[src/rtl/axi_read_slave.sv]
// AXI4 read-only slave: one outstanding burst, one memory beat request per data beat.
// Supports FIXED/INCR/WRAP address sequencing; illegal bursts return SLVERR beats.
module axi_read_slave #(
   parameter int unsigned IDW = 12,
   parameter int unsigned AW  = 32,
   parameter int unsigned DW  = 64
) (
   input  logic           clk,
   input  logic           rst,
   input  logic [IDW-1:0] s_axi_arid,
   input  logic [AW-1:0]  s_axi_araddr,
   input  logic [7:0]     s_axi_arlen,
   input  logic [2:0]     s_axi_arsize,
   input  logic [1:0]     s_axi_arburst,
   input  logic           s_axi_arvalid,
   output logic           s_axi_arready,
   output logic [IDW-1:0] s_axi_rid,
   output logic [DW-1:0]  s_axi_rdata,
   output logic [1:0]     s_axi_rresp,
   output logic           s_axi_rlast,
   output logic           s_axi_rvalid,
   input  logic           s_axi_rready,
   input  logic           read_ready,
   output logic           mem_req,
   output logic [AW-1:0]  mem_addr,
   input  logic [DW-1:0]  mem_rdata,
   input  logic           mem_err
);

   localparam logic [1:0] BURST_FIXED = 2'b00;
   localparam logic [1:0] BURST_WRAP  = 2'b10;
   localparam logic [1:0] BURST_RSVD  = 2'b11;
   localparam logic [1:0] RESP_OKAY   = 2'b00;
   localparam logic [1:0] RESP_SLVERR = 2'b10;

   typedef enum logic [1:0] {IDLE, ISSUE, WAIT, DATA} state_t;

   state_t         state, state_next;
   logic [IDW-1:0] id_q;
   logic [AW-1:0]  addr_q;
   logic [7:0]     len_q;
   logic [2:0]     size_q;
   logic [1:0]     burst_q;
   logic [7:0]     cnt_q;
   logic           berr_q;
   logic [DW-1:0]  rdata_q;
   logic [1:0]     rresp_q;

   logic arready_c, mem_req_c, last_c, ar_err_c;

   // Next beat address; WRAP keeps the beat inside the aligned total-size window.
   function automatic logic [AW-1:0] advance(input logic [AW-1:0] addr,
                                             input logic [7:0]    len,
                                             input logic [2:0]    size,
                                             input logic [1:0]    burst);
      logic [AW-1:0] step, mask;
      step = AW'(1) << size;
      mask = ((AW'(len) + AW'(1)) << size) - AW'(1);
      case (burst)
         BURST_FIXED: advance = addr;
         BURST_WRAP:  advance = (addr & ~mask) | ((addr + step) & mask);
         default:     advance = addr + step;
      endcase
   endfunction

   assign ar_err_c = (s_axi_arsize > 3'd3) || (s_axi_arburst == BURST_RSVD) ||
                     ((s_axi_arburst == BURST_WRAP) &&
                      !((s_axi_arlen == 8'd1) || (s_axi_arlen == 8'd3) ||
                        (s_axi_arlen == 8'd7) || (s_axi_arlen == 8'd15)));

   assign last_c = (cnt_q == len_q);

   always_ff @(posedge clk) begin
      if (rst) state <= IDLE;
      else     state <= state_next;
   end

   always_comb begin
      state_next = state;
      arready_c  = 1'b0;
      mem_req_c  = 1'b0;
      case (state)
         IDLE: begin
            arready_c = 1'b1;
            if (s_axi_arvalid) state_next = ISSUE;
         end
         ISSUE: begin
            mem_req_c = read_ready && !berr_q;
            if (read_ready || berr_q) state_next = WAIT;
         end
         WAIT: state_next = DATA;
         DATA: begin
            if (s_axi_rready) state_next = last_c ? IDLE : ISSUE;
         end
         default: state_next = IDLE;
      endcase
   end

   // Burst context, beat counter and the registered response beat.
   always_ff @(posedge clk) begin
      if (rst) begin
         id_q    <= '0;
         addr_q  <= '0;
         len_q   <= '0;
         size_q  <= '0;
         burst_q <= '0;
         cnt_q   <= '0;
         berr_q  <= 1'b0;
         rdata_q <= '0;
         rresp_q <= RESP_OKAY;
      end else begin
         if (state == IDLE && s_axi_arvalid) begin
            id_q    <= s_axi_arid;
            addr_q  <= s_axi_araddr;
            len_q   <= s_axi_arlen;
            size_q  <= s_axi_arsize;
            burst_q <= s_axi_arburst;
            cnt_q   <= '0;
            berr_q  <= ar_err_c;
         end
         if (state == WAIT) begin
            rdata_q <= berr_q ? '0 : mem_rdata;
            rresp_q <= (berr_q || mem_err) ? RESP_SLVERR : RESP_OKAY;
         end
         if (state == DATA && s_axi_rready && !last_c) begin
            cnt_q  <= cnt_q + 8'd1;
            addr_q <= advance(addr_q, len_q, size_q, burst_q);
         end
      end
   end

   assign s_axi_arready = arready_c && !rst;
   assign mem_req       = mem_req_c && !rst;
   assign mem_addr      = addr_q;
   assign s_axi_rid     = id_q;
   assign s_axi_rdata   = rdata_q;
   assign s_axi_rresp   = rresp_q;
   assign s_axi_rvalid  = (state == DATA);
   assign s_axi_rlast   = (state == DATA) && last_c;

endmodule

[config.mk]
export PLATFORM = asap7
export DESIGN_NAME = axi_read_slave
export DESIGN_NICKNAME = d
export VERILOG_FILES = /design/src/rtl/axi_read_slave.sv
export SDC_FILE = /design/constraint.sdc
export NUM_CORES = 1
export LEC_CHECK = 0
export BUFFER_PORTS_ARGS = -buffer_cell BUFx2_ASAP7_75t_R
export CAP_MARGIN = 20
export CORE_ASPECT_RATIO = 1.4
export CORE_UTILIZATION = 30
export CORNER = BC
export DETAILED_ROUTE_END_ITERATION = 10
export PLACE_DENSITY = 0.62
export SLEW_MARGIN = 20
export SYNTH_ARGS = -nofsm -noshare
export SYNTH_HDL_FRONTEND = slang
export SYNTH_SLANG_ARGS = --single-unit
[constraint.sdc]
# times in ps, capacitances in fF
create_clock -name clk -period 650 [get_ports clk]
set_input_delay 65 -clock clk [delete_from_list [all_inputs] [get_ports clk]]
set_output_delay 65 -clock clk [all_outputs]
set_load 0.5 [all_outputs]
==> results of run 1 <==
-- layout make-up --
class | count | share of cell area
clock inverter | 14 | 0.0208
inverter | 136 | 0.0393
sequential | 133 | 0.255
timing repair buffer | 245 | 0.118
tie | 1 | 0.000288
clock buffer | 18 | 0.0378
multi-input combinational | 711 | 0.494
tap | 180 | 0.0345
-- logic make-up after synthesis --
family          Yosys count
xor+xnor                 39
other cells               1
simple gates            383
compound gates          289
buf+inv                 225
flops                   133
-- per-stage QoR --
| stage | std cells | utilization | cell area [um2] |
|---|---|---|---|
| final | 1438 | 0.360 | 152 |
| after global routing | 1438 | 0.360 | 152 |
| after CTS | 1438 | 0.360 | 152 |
| after detailed placement | 1406 | 0.339 | 143 |
| after global placement | 1406 | 0.339 | 143 |
| after floorplan | 1070 | - | 128 |
-- metal layers --
layer  up-vias  share of wire  routed length (um)  track usage
M7           -              0                   0            0
M6           0              0                   0            0
M5           0          0.049                 163       0.0314
M4         136          0.093                 311       0.0268
M3         599           0.46                1530        0.149
M2        5508           0.40                1320        0.174
M1        4012              -                   -            -
-- state kept, by name, indices dropped and copies added, names as in the netlist --
signal	cells
s_axi_rresp	1
size_q	3
s_axi_rdata	64
s_axi_rid	12
cnt_q	8
berr_q	1
mem_addr	32
burst_q	2
state	2
len_q	8
-- worst min-delay path by stage --
stage	end	from	slack (ps)	depth (start not counted)
finish	len_q[3]	s_axi_arlen[3]	24	2
global route	len_q[3]	s_axi_arlen[3]	21	2
CTS	mem_addr[24]	s_axi_araddr[24]	23	2
detailed placement	mem_addr[14]	mem_addr[14]	51	1
floorplan	mem_addr[10]	mem_addr[10]	47	1
global placement	mem_addr[14]	mem_addr[14]	50	1
-- where the power goes --
| group | leakage [nW] | internal, W | total [W] | switching (W) |
|---|---|---|---|---|
| sequential | 21.7 | 0.000345 | 0.000378 | 0.0000337 |
| combinational | 67.3 | 0.000136 | 0.000260 | 0.000123 |
| clock | 7.35 | 0.000277 | 0.000465 | 0.000188 |
| total | 96.3 | 0.000758 | 0.00110 | 0.000345 |
-- critical path, stage by stage (launching register included) --
cell,delay (ps)
DFFHQNx1,102
INVx1,88
OR5x1,54
AO21x1,27
OA21x2,30
OR4x2,44
OR4x1,32
XNOR2x1,16
AO221x1,20
OA211x2,25
-- cell usage in the layout, fill, tap and decap left out, types with 3 or more instances in the layout --
cell          Yosys  layout
NAND2x1          40      40
AND2x2           29      28
CKINVDCx5p33      0       3
NOR2x1           87      87
OA21x2           90      90
OAI22x1           3       3
AO22x1            4       4
OA211x2          58      58
AND3x2            3       3
BUFx16f           0      16
AND5x1            3       3
INVx6             0       4
AO221x1          12      12
OR3x1            39      39
AOI221x1          5       5
XNOR2x1           5       5
AOI211x1          7       7
NAND3x1           4       4
AO31x2            6       6
INVx1           135     134
NOR3x1            4       4
AO21x1           58      58
OR4x2             5       5
AND4x1           11      11
OR4x1            22      22
XNOR2x2          32      32
BUFx3             5       6
AO32x1            5       5
OR2x2            33      33
OAI21x1          17      17
AND3x1           88      88
AOI21x1          16      16
DFFHQNx1        133     133
BUFx2            62     239
OR5x1             8       8
==> reports/metrics.cfg, run 1 <==
[status]
outcome=completed

[placement]
post-place-ws_ps=200
place_congestion=0.559
portBuffers=239
hpwl_um=2480

[worst_setup_path]
path_max_fanout=28
cp.arrival_ps=513
reg2reg_to=mem_addr[25]
worstSetupEndpoint=mem_addr[25]
startpoint_type=register
ff2ff_path_depth=9
regToRegSetupSlack_ps=191
critPathRequiredTime_ps=704
r2r_start=size_q[1]
worstSetupPathType=register to register
endpoint_kind=register
setup.worst_path.start=size_q[1]

[logic_synthesis]
synth_top_area_frac=0.303
synth_cell_types=52
ys_seq_elements=133
synth_compound_area_frac=0.260
synthesis.nets=1197
yosys.area_share.xor_xnor=0.0495
synth.most_common_cell=INVx1
synth_top_flop_cell=DFFHQNx1
syn_area_per_cell_um2=0.120
synth-simple-area-share=0.277
syn_inst=1070
synth_top_cells_by_area=DFFHQNx1 30%, OA21x2 7.2%, AND3x1 6.0%, NOR2x1 5.9%, OA211x2 5.3%
synth_commonest_cells=135 x INVx1, 133 x DFFHQNx1, 90 x OA21x2
ys_seq_area_frac=0.303
synth_area_um2=128
ys_warn_count=1
yosysTopAreaCell=DFFHQNx1
async_flop_share=0
synth-adder-area-share=0
synth_comb_area_leader=simple AND/OR/NAND/NOR gates

[sta]
hold_viol_final=0
finalClockSkew_ps=5.73
final.setup.worst_slack_ps=191
period_needed_ps=459
post-route-period-util=0.706
grt_setup_unrepaired=no
worst_pin_slew_ps=224
setup_viol=0
fin_setup_tns_ps=0
worst_hold_slack_ps=24.0
relSlewSlack=0.301
drv_slew=0
fmax_ghz=2.18

[global_route]
grt_max_degree=86
grt_first_pass_wirelength_um=5140
gr-usage-all-layers=0.0778
grt_pass1_vias=9426
gr-total-overflow=0

[cts]
cts_setup_buffers=0
cts.sinks=133
clockRootBuffer=BUFx8
clkTransAtPathRegs_ps=13
cts_buffers=17
cts_resized=0
h-tree-depth=4
cts_tree=built
hold_buffers=0
worstSkewPairLatency_ps=61
clock_path_buffers=2

[power]
ir_drop_uv=2730
p_total_w=0.00110
powerDensity_nw_per_um2=7260
p_leak_nw=96.3

[floorplanning]
core-area_um2=423
fp-row-count=90
pin_count=241
die_w_um=19.5
start_util=0.303
dieArea_um2=515
die_h_um=26.4

[route]
firstDrtPassIters=4
viasPerCell=7.13
vias=10300
wl_per_cell_um=2.31
routed_wl_um=3330
ant_nets=0
drcViolationCount=0
detailedRoute.firstIterationViolations=210

[layout]
fin_nets=1372
antenna_cells=0
synthToLayoutAreaGrowth_pct=18.7
drive_gt1_frac=0.437
multi_input_area_um2=75.1
num-fill-cells=2097
seq_area_um2=38.8

[hold_path]
hold_path.class=input pin to register

[flow_run]
max_cap_violations=0

No activity file was read; power rests on OpenSTA's default activity.
==> run 2, diff against run 1 <==
--- a/config.mk
+++ b/config.mk
@@ -5,13 +5,14 @@
 export SDC_FILE = /design/constraint.sdc
 export NUM_CORES = 1
 export LEC_CHECK = 0
+export ABC_AREA = 1
 export BUFFER_PORTS_ARGS = -buffer_cell BUFx2_ASAP7_75t_R
 export CAP_MARGIN = 20
 export CORE_ASPECT_RATIO = 1.4
 export CORE_UTILIZATION = 30
 export CORNER = BC
 export DETAILED_ROUTE_END_ITERATION = 10
-export PLACE_DENSITY = 0.62
+export PLACE_DENSITY = 0.64
 export SLEW_MARGIN = 20
 export SYNTH_ARGS = -nofsm -noshare
 export SYNTH_HDL_FRONTEND = slang
==> constraint.sdc (replaced) <==
# times in ps, capacitances in fF
create_clock -name clk -period 385 [get_ports clk]
set_input_delay 38.5 -clock clk [delete_from_list [all_inputs] [get_ports clk]]
set_output_delay 38.5 -clock clk [all_outputs]
set_load 0.5 [all_outputs]
==> reports/metrics.cfg, run 2 <==
[route]
ant_nets=0  ; unchanged
wl_per_cell_um=2.31  ; about the same
routed_wl_um=3400  ; was 3330 um
vias=10300  ; about the same
drcViolationCount=0  ; unchanged
firstDrtPassIters=3  ; was 4
viasPerCell=6.99  ; was 7.13
detailedRoute.firstIterationViolations=191  ; was 210

[logic_synthesis]
synth_top_cells_by_area=DFFHQNx1 31%, AO21x1 8.2%, OA21x2 7.8%, OA211x2 7.0%, INVx1 5.9%  ; was DFFHQNx1 30%, OA21x2 7.2%, AND3x1 6.0%, NOR2x1 5.9%, OA211x2 5.3%
synth_top_flop_cell=DFFHQNx1  ; unchanged
synth_area_um2=124  ; was 128 um2
async_flop_share=0  ; unchanged
yosysTopAreaCell=DFFHQNx1  ; unchanged
ys_seq_area_frac=0.314  ; was 0.303
synth.most_common_cell=INVx1  ; unchanged
ys_warn_count=1  ; unchanged
ys_seq_elements=133  ; unchanged
synth_cell_types=37  ; was 52
syn_area_per_cell_um2=0.117  ; was 0.120 um2
synthesis.nets=1183  ; was 1197
synth_top_area_frac=0.314  ; was 0.303
syn_inst=1056  ; was 1070
synth_commonest_cells=166 x INVx1, 133 x DFFHQNx1, 116 x AO21x1  ; was 135 x INVx1, 133 x DFFHQNx1, 90 x OA21x2

[power]
ir_drop_uv=5210  ; was 2730 uV
powerDensity_nw_per_um2=13900  ; was 7260 nW/um2
p_leak_nw=94.4  ; was 96.3 nW

[sta]
relSlewSlack=0.521  ; was 0.301
worst_hold_slack_ps=3.80  ; was 24.0 ps
setup_viol=0  ; unchanged
finalClockSkew_ps=5.84  ; was 5.73 ps
fin_setup_tns_ps=0  ; unchanged
fmax_ghz=2.82  ; was 2.18 GHz
worst_pin_slew_ps=153  ; was 224 ps
hold_viol_final=0  ; unchanged
period_needed_ps=354  ; was 459 ps
drv_slew=0  ; unchanged
grt_setup_unrepaired=no  ; unchanged
post-route-period-util=0.921  ; was 0.706

[layout]
synthToLayoutAreaGrowth_pct=23.0  ; was 18.7%
drive_gt1_frac=0.433  ; was 0.437
layout_commonest_cell=BUFx2  ; unchanged
fin_util=0.374  ; was 0.360
antenna_cells=0  ; unchanged
fin_nets=1410  ; was 1372
mostFrequentLayoutCells=263 x BUFx2, 165 x INVx1, 133 x DFFHQNx1  ; was 239 x BUFx2, 134 x INVx1, 133 x DFFHQNx1
num-fill-cells=2044  ; was 2097
largest_register_ffs=64  ; unchanged
fin_cells=1472  ; was 1438

[cts]
h-tree-depth=4  ; unchanged
worstSkewPairLatency_ps=60  ; was 61 ps
clock_path_buffers=2  ; unchanged
cts_tree=built  ; unchanged
cts_buffers=17  ; unchanged
clockRootBuffer=BUFx8  ; unchanged
clkTransAtPathRegs_ps=12  ; was 13 ps
cts_resized=0  ; unchanged
cts_setup_buffers=0  ; unchanged
hold_buffers=23  ; was 0
cts.sinks=133  ; unchanged

[floorplanning]
dieArea_um2=498  ; was 515 um2
start_util=0.304  ; was 0.303
core-area_um2=407  ; was 423 um2
die_w_um=19.2  ; was 19.5 um
die_h_um=26.0  ; was 26.4 um
fp-row-count=88  ; was 90
pin_count=241  ; unchanged

[worst_setup_path]
slowest_stage=DFFHQNx1  ; unchanged
path_cells=XOR2x2, OR4x1, OR4x1, NAND2x2, NOR2x1, INVx1, NAND2x1, INVx1, OA21x2, OA21x2  ; was INVx1, OR5x1, AO21x1, OA21x2, OR4x2, OR4x1, XNOR2x1, AO221x1, OA211x2
cp.arrival_ps=403  ; was 513 ps
worstSetupPathType=register to register  ; unchanged
startpoint_type=register  ; unchanged
critPathRequiredTime_ps=433  ; was 704 ps
cpLargestDelayFamily=simple AND/OR/NAND/NOR gates  ; unchanged
crit_buf_inv=2  ; was 1
cp.depth=10  ; was 9
endpoint_kind=register  ; unchanged
ff2ff_path_depth=10  ; was 9
path_max_fanout=17  ; was 28
max_stage_delay_ps=64  ; was 102 ps

[global_route]
grt_first_pass_wirelength_um=5120  ; was 5140 um
grt_max_degree=66  ; was 86
grt_pass1_vias=9585  ; was 9426
gr-total-overflow=0  ; unchanged
gr-usage-all-layers=0.0820  ; was 0.0778

[placement]
place_congestion=0.565  ; was 0.559
dpl.cell_count=1417  ; was 1406
portBuffers=239  ; unchanged
hpwl_um=2620  ; was 2480 um

[status]
outcome=completed  ; unchanged

[hold_path]
hold_path.class=input pin to register  ; unchanged
hold_depth=3  ; was 2

[flow_run]
max_cap_violations=0  ; unchanged

## run 2: layer usage
layer,GRT usage,part of all wire,vias up,routed length (um)
M4,0.0312,0.11,134,385
M7,0,0,-,0
M6,0,0,0,0
M1,-,-,3988,-
M5,0.0279,0.043,2,147
M2,0.170,0.35,5515,1200
M3,0.170,0.49,645,1660
## run 2: area by class of cell
cell class              count  area [um2]  share of cell area
well taps                 176        5.13              0.0338
clock inverters            12        2.11              0.0139
flip-flops and latches    133        38.8               0.255
tie cells                   1      0.0437            0.000288
inverters                 174        7.77              0.0511
multi-input cells         677        71.4               0.469
clock buffers              20        6.05              0.0398
repair buffers            279        20.8               0.137
## run 2: logic make-up after synthesis
| family | share of synthesized area |
|---|---|
| flops | 0.314 |
| buf+inv | 0.108 |
| simple gates | 0.186 |
| other cells | 0.000354 |
| compound gates | 0.355 |
| xor+xnor | 0.0365 |
## run 2: through the flow
step | total power [W] | setup WS (ps) | area (um2)
detailed placement | 0.00135 | 35.7 | 142
global route | 0.00217 | 18.5 | 152
CTS | 0.00212 | 33.8 | 152
finish | 0.00211 | 30.5 | 152
global placement | 0.00134 | 38.4 | 142
floorplan | 0.00121 | 94.3 | 124
## run 2: worst min-delay path: cells and delay by family
family                 cells  cell delay, ps
AOI/OAI and AO/OA          1              16
buffers and inverters      2              23
## run 2: power breakdown
group	switching, W	total [W]	leakage, nW	internal (W)
clock network	0.000292	0.000769	7.14	0.000476
registers	0.0000508	0.000687	21.6	0.000636
logic	0.000340	0.000651	65.7	0.000312
total	0.000683	0.00211	94.4	0.00142
## run 2: worst paths after layout
path                      start           end  slack, ps
hold reg to reg     mem_addr[3]   mem_addr[3]         37
setup reg to reg       len_q[0]  mem_addr[15]         31
hold / removal    s_axi_arid[4]  s_axi_rid[4]          4
setup / recovery       len_q[0]  mem_addr[15]         31
==> run 3, diff against run 2 <==
--- a/config.mk
+++ b/config.mk
@@ -5,14 +5,15 @@
 export SDC_FILE = /design/constraint.sdc
 export NUM_CORES = 1
 export LEC_CHECK = 0
-export ABC_AREA = 1
 export BUFFER_PORTS_ARGS = -buffer_cell BUFx2_ASAP7_75t_R
 export CAP_MARGIN = 20
 export CORE_ASPECT_RATIO = 1.4
 export CORE_UTILIZATION = 30
 export CORNER = BC
 export DETAILED_ROUTE_END_ITERATION = 10
+export MAX_ROUTING_LAYER = M5
 export PLACE_DENSITY = 0.64
+export SKIP_CTS_REPAIR_TIMING = 1
 export SLEW_MARGIN = 20
 export SYNTH_ARGS = -nofsm -noshare
 export SYNTH_HDL_FRONTEND = slang
==> reports/metrics.cfg, run 3 (synthesis results as in run 1) <==
[placement]
post-place-ws_ps=49.4  ; was 35.7 ps
portBuffers=239  ; unchanged
place_congestion=0.602  ; was 0.565
hpwl_um=2580  ; was 2620 um
place_area_um2=145  ; was 142 um2

[cts]
clockRootBuffer=BUFx8  ; unchanged
clock_path_buffers=2  ; unchanged
cts_tree=built  ; unchanged
h-tree-depth=4  ; unchanged
cts.sinks=133  ; unchanged
cts_buffers=17  ; unchanged
clkTransAtPathRegs_ps=12  ; about the same
worstSkewPairLatency_ps=60  ; about the same

[layout]
seq_area_um2=38.8  ; unchanged
fin_area_um2=156  ; was 152 um2
drive_gt1_frac=0.456  ; was 0.433
fin_util=0.370  ; was 0.374
num-fill-cells=2009  ; was 2044
largest_register_ffs=64  ; unchanged
multi_input_area_um2=75.1  ; was 71.4 um2
mostFrequentLayoutCells=261 x BUFx2, 134 x INVx1, 133 x DFFHQNx1  ; was 263 x BUFx2, 165 x INVx1, 133 x DFFHQNx1
synthToLayoutAreaGrowth_pct=22.0  ; was 23.0%
antenna_cells=0  ; unchanged
fin_nets=1416  ; was 1410
layout_commonest_cell=BUFx2  ; unchanged

[worst_setup_path]
r2r_start=size_q[0]  ; was len_q[0]
cp.arrival_ps=394  ; was 403 ps
path_max_fanout=18  ; was 17
endpoint_kind=register  ; unchanged
regToRegSetupSlack_ps=46  ; was 31 ps
critPathRequiredTime_ps=440  ; was 433 ps
worstSetupPathType=register to register  ; unchanged
reg2reg_to=mem_addr[25]  ; was mem_addr[15]
startpoint_type=register  ; unchanged
ff2ff_path_depth=10  ; unchanged
setup.worst_path.start=size_q[0]  ; was len_q[0]
worstSetupEndpoint=mem_addr[25]  ; was mem_addr[15]

[sta]
relSlewSlack=0.520  ; was 0.521
finalClockSkew_ps=5.78  ; was 5.84 ps
final.setup.worst_slack_ps=45.6  ; was 30.5 ps
drv_slew=0  ; unchanged
fmax_ghz=2.95  ; was 2.82 GHz
post-route-period-util=0.882  ; was 0.921
setup_viol=0  ; unchanged
worst_pin_slew_ps=154  ; was 153 ps
period_needed_ps=339  ; was 354 ps
grt_setup_unrepaired=no  ; unchanged
fin_setup_tns_ps=0  ; unchanged
hold_viol_final=0  ; unchanged

[flow_run]
max_cap_violations=0  ; unchanged

[floorplanning]
dieArea_um2=515  ; was 498 um2
die_w_um=19.5  ; was 19.2 um
core-area_um2=423  ; was 407 um2
fp-row-count=90  ; was 88
die_h_um=26.4  ; was 26.0 um
pin_count=241  ; unchanged
start_util=0.303  ; was 0.304

[route]
firstDrtPassIters=4  ; was 3
detailedRoute.firstIterationViolations=254  ; was 191
vias=10400  ; was 10300
wl_per_cell_um=2.26  ; was 2.31 um
viasPerCell=7.02  ; was 6.99
ant_nets=0  ; unchanged
routed_wl_um=3340  ; was 3400 um
drcViolationCount=0  ; unchanged

[power]
ir_drop_uv=5000  ; was 5210 uV
p_leak_nw=100  ; was 94.4 nW
powerDensity_nw_per_um2=12200  ; was 13900 nW/um2

[global_route]
gr-total-overflow=0  ; unchanged
gr-usage-all-layers=0.101  ; was 0.0820
grt_first_pass_wirelength_um=5110  ; was 5120 um
grt_max_degree=49  ; was 66
grt_pass1_vias=9394  ; was 9585

[hold_path]
hold_path.class=input pin to register  ; unchanged

[status]
outcome=completed  ; unchanged

-- run 3: critical path: stages, from the launching register on --
cell      delay, ps
DFFHQNx1         41
BUFx3            28
AND2x2           24
OR5x1            38
AO21x1           27
OA21x2           30
OR4x2            44
OR4x1            33
XNOR2x1          16
AO221x1          20
OA211x2          25
-- run 3: cell type report --
class,instances,area share
Inverter,136,0.0383
Clock buffer,19,0.0396
Tap cell,180,0.0336
Sequential cell,133,0.248
Clock inverter,13,0.0201
Tie cell,1,0.000280
Multi-Input combinational cell,711,0.481
Timing Repair Buffer,289,0.139
-- run 3: power breakdown --
group / total [W] / leakage [nW] / switching [W] / internal [W]
Combinational: 0.000463 / 70.8 / 0.000224 / 0.000239
Sequential: 0.000627 / 21.7 / 0.0000451 / 0.000582
Clock: 0.000818 / 7.74 / 0.000318 / 0.000500
Total: 0.00191 / 100 / 0.000587 / 0.00132
-- run 3: per-layer routing --
layer,global-route usage,share of wire,up-vias,wire (um)
M1,-,-,4099,-
M2,0.169,0.39,5544,1290
M3,0.157,0.48,642,1610
M4,0.0237,0.093,125,310
M5,0.0281,0.040,0,133
M6,-,0,0,0
M7,-,0,-,0
-- run 3: worst min-delay path by stage --
| stage | slack, ps | to | from | cells after the start |
|---|---|---|---|---|
| floorplan | 43 | mem_addr[30] | s_axi_araddr[30] | 2 |
| global placement | 50 | mem_addr[30] | mem_addr[30] | 2 |
| detailed placement | 50 | mem_addr[30] | mem_addr[30] | 2 |
| CTS | -4 | mem_addr[24] | s_axi_araddr[24] | 2 |
| global route | 0.01 | s_axi_rdata[25] | mem_rdata[25] | 3 |
| finish | 3 | s_axi_rdata[5] | mem_rdata[5] | 3 |
-- run 3: per-stage QoR --
stage / total power (W) / std cells / hold slack, ps
floorplan: 0.00102 / 1070 / 43.3
global placement: 0.00110 / 1428 / 49.8
detailed placement: 0.00110 / 1428 / 50.3
CTS: 0.00192 / 1460 / -3.88
global route: 0.00196 / 1482 / 0.0101
finish: 0.00191 / 1482 / 2.79
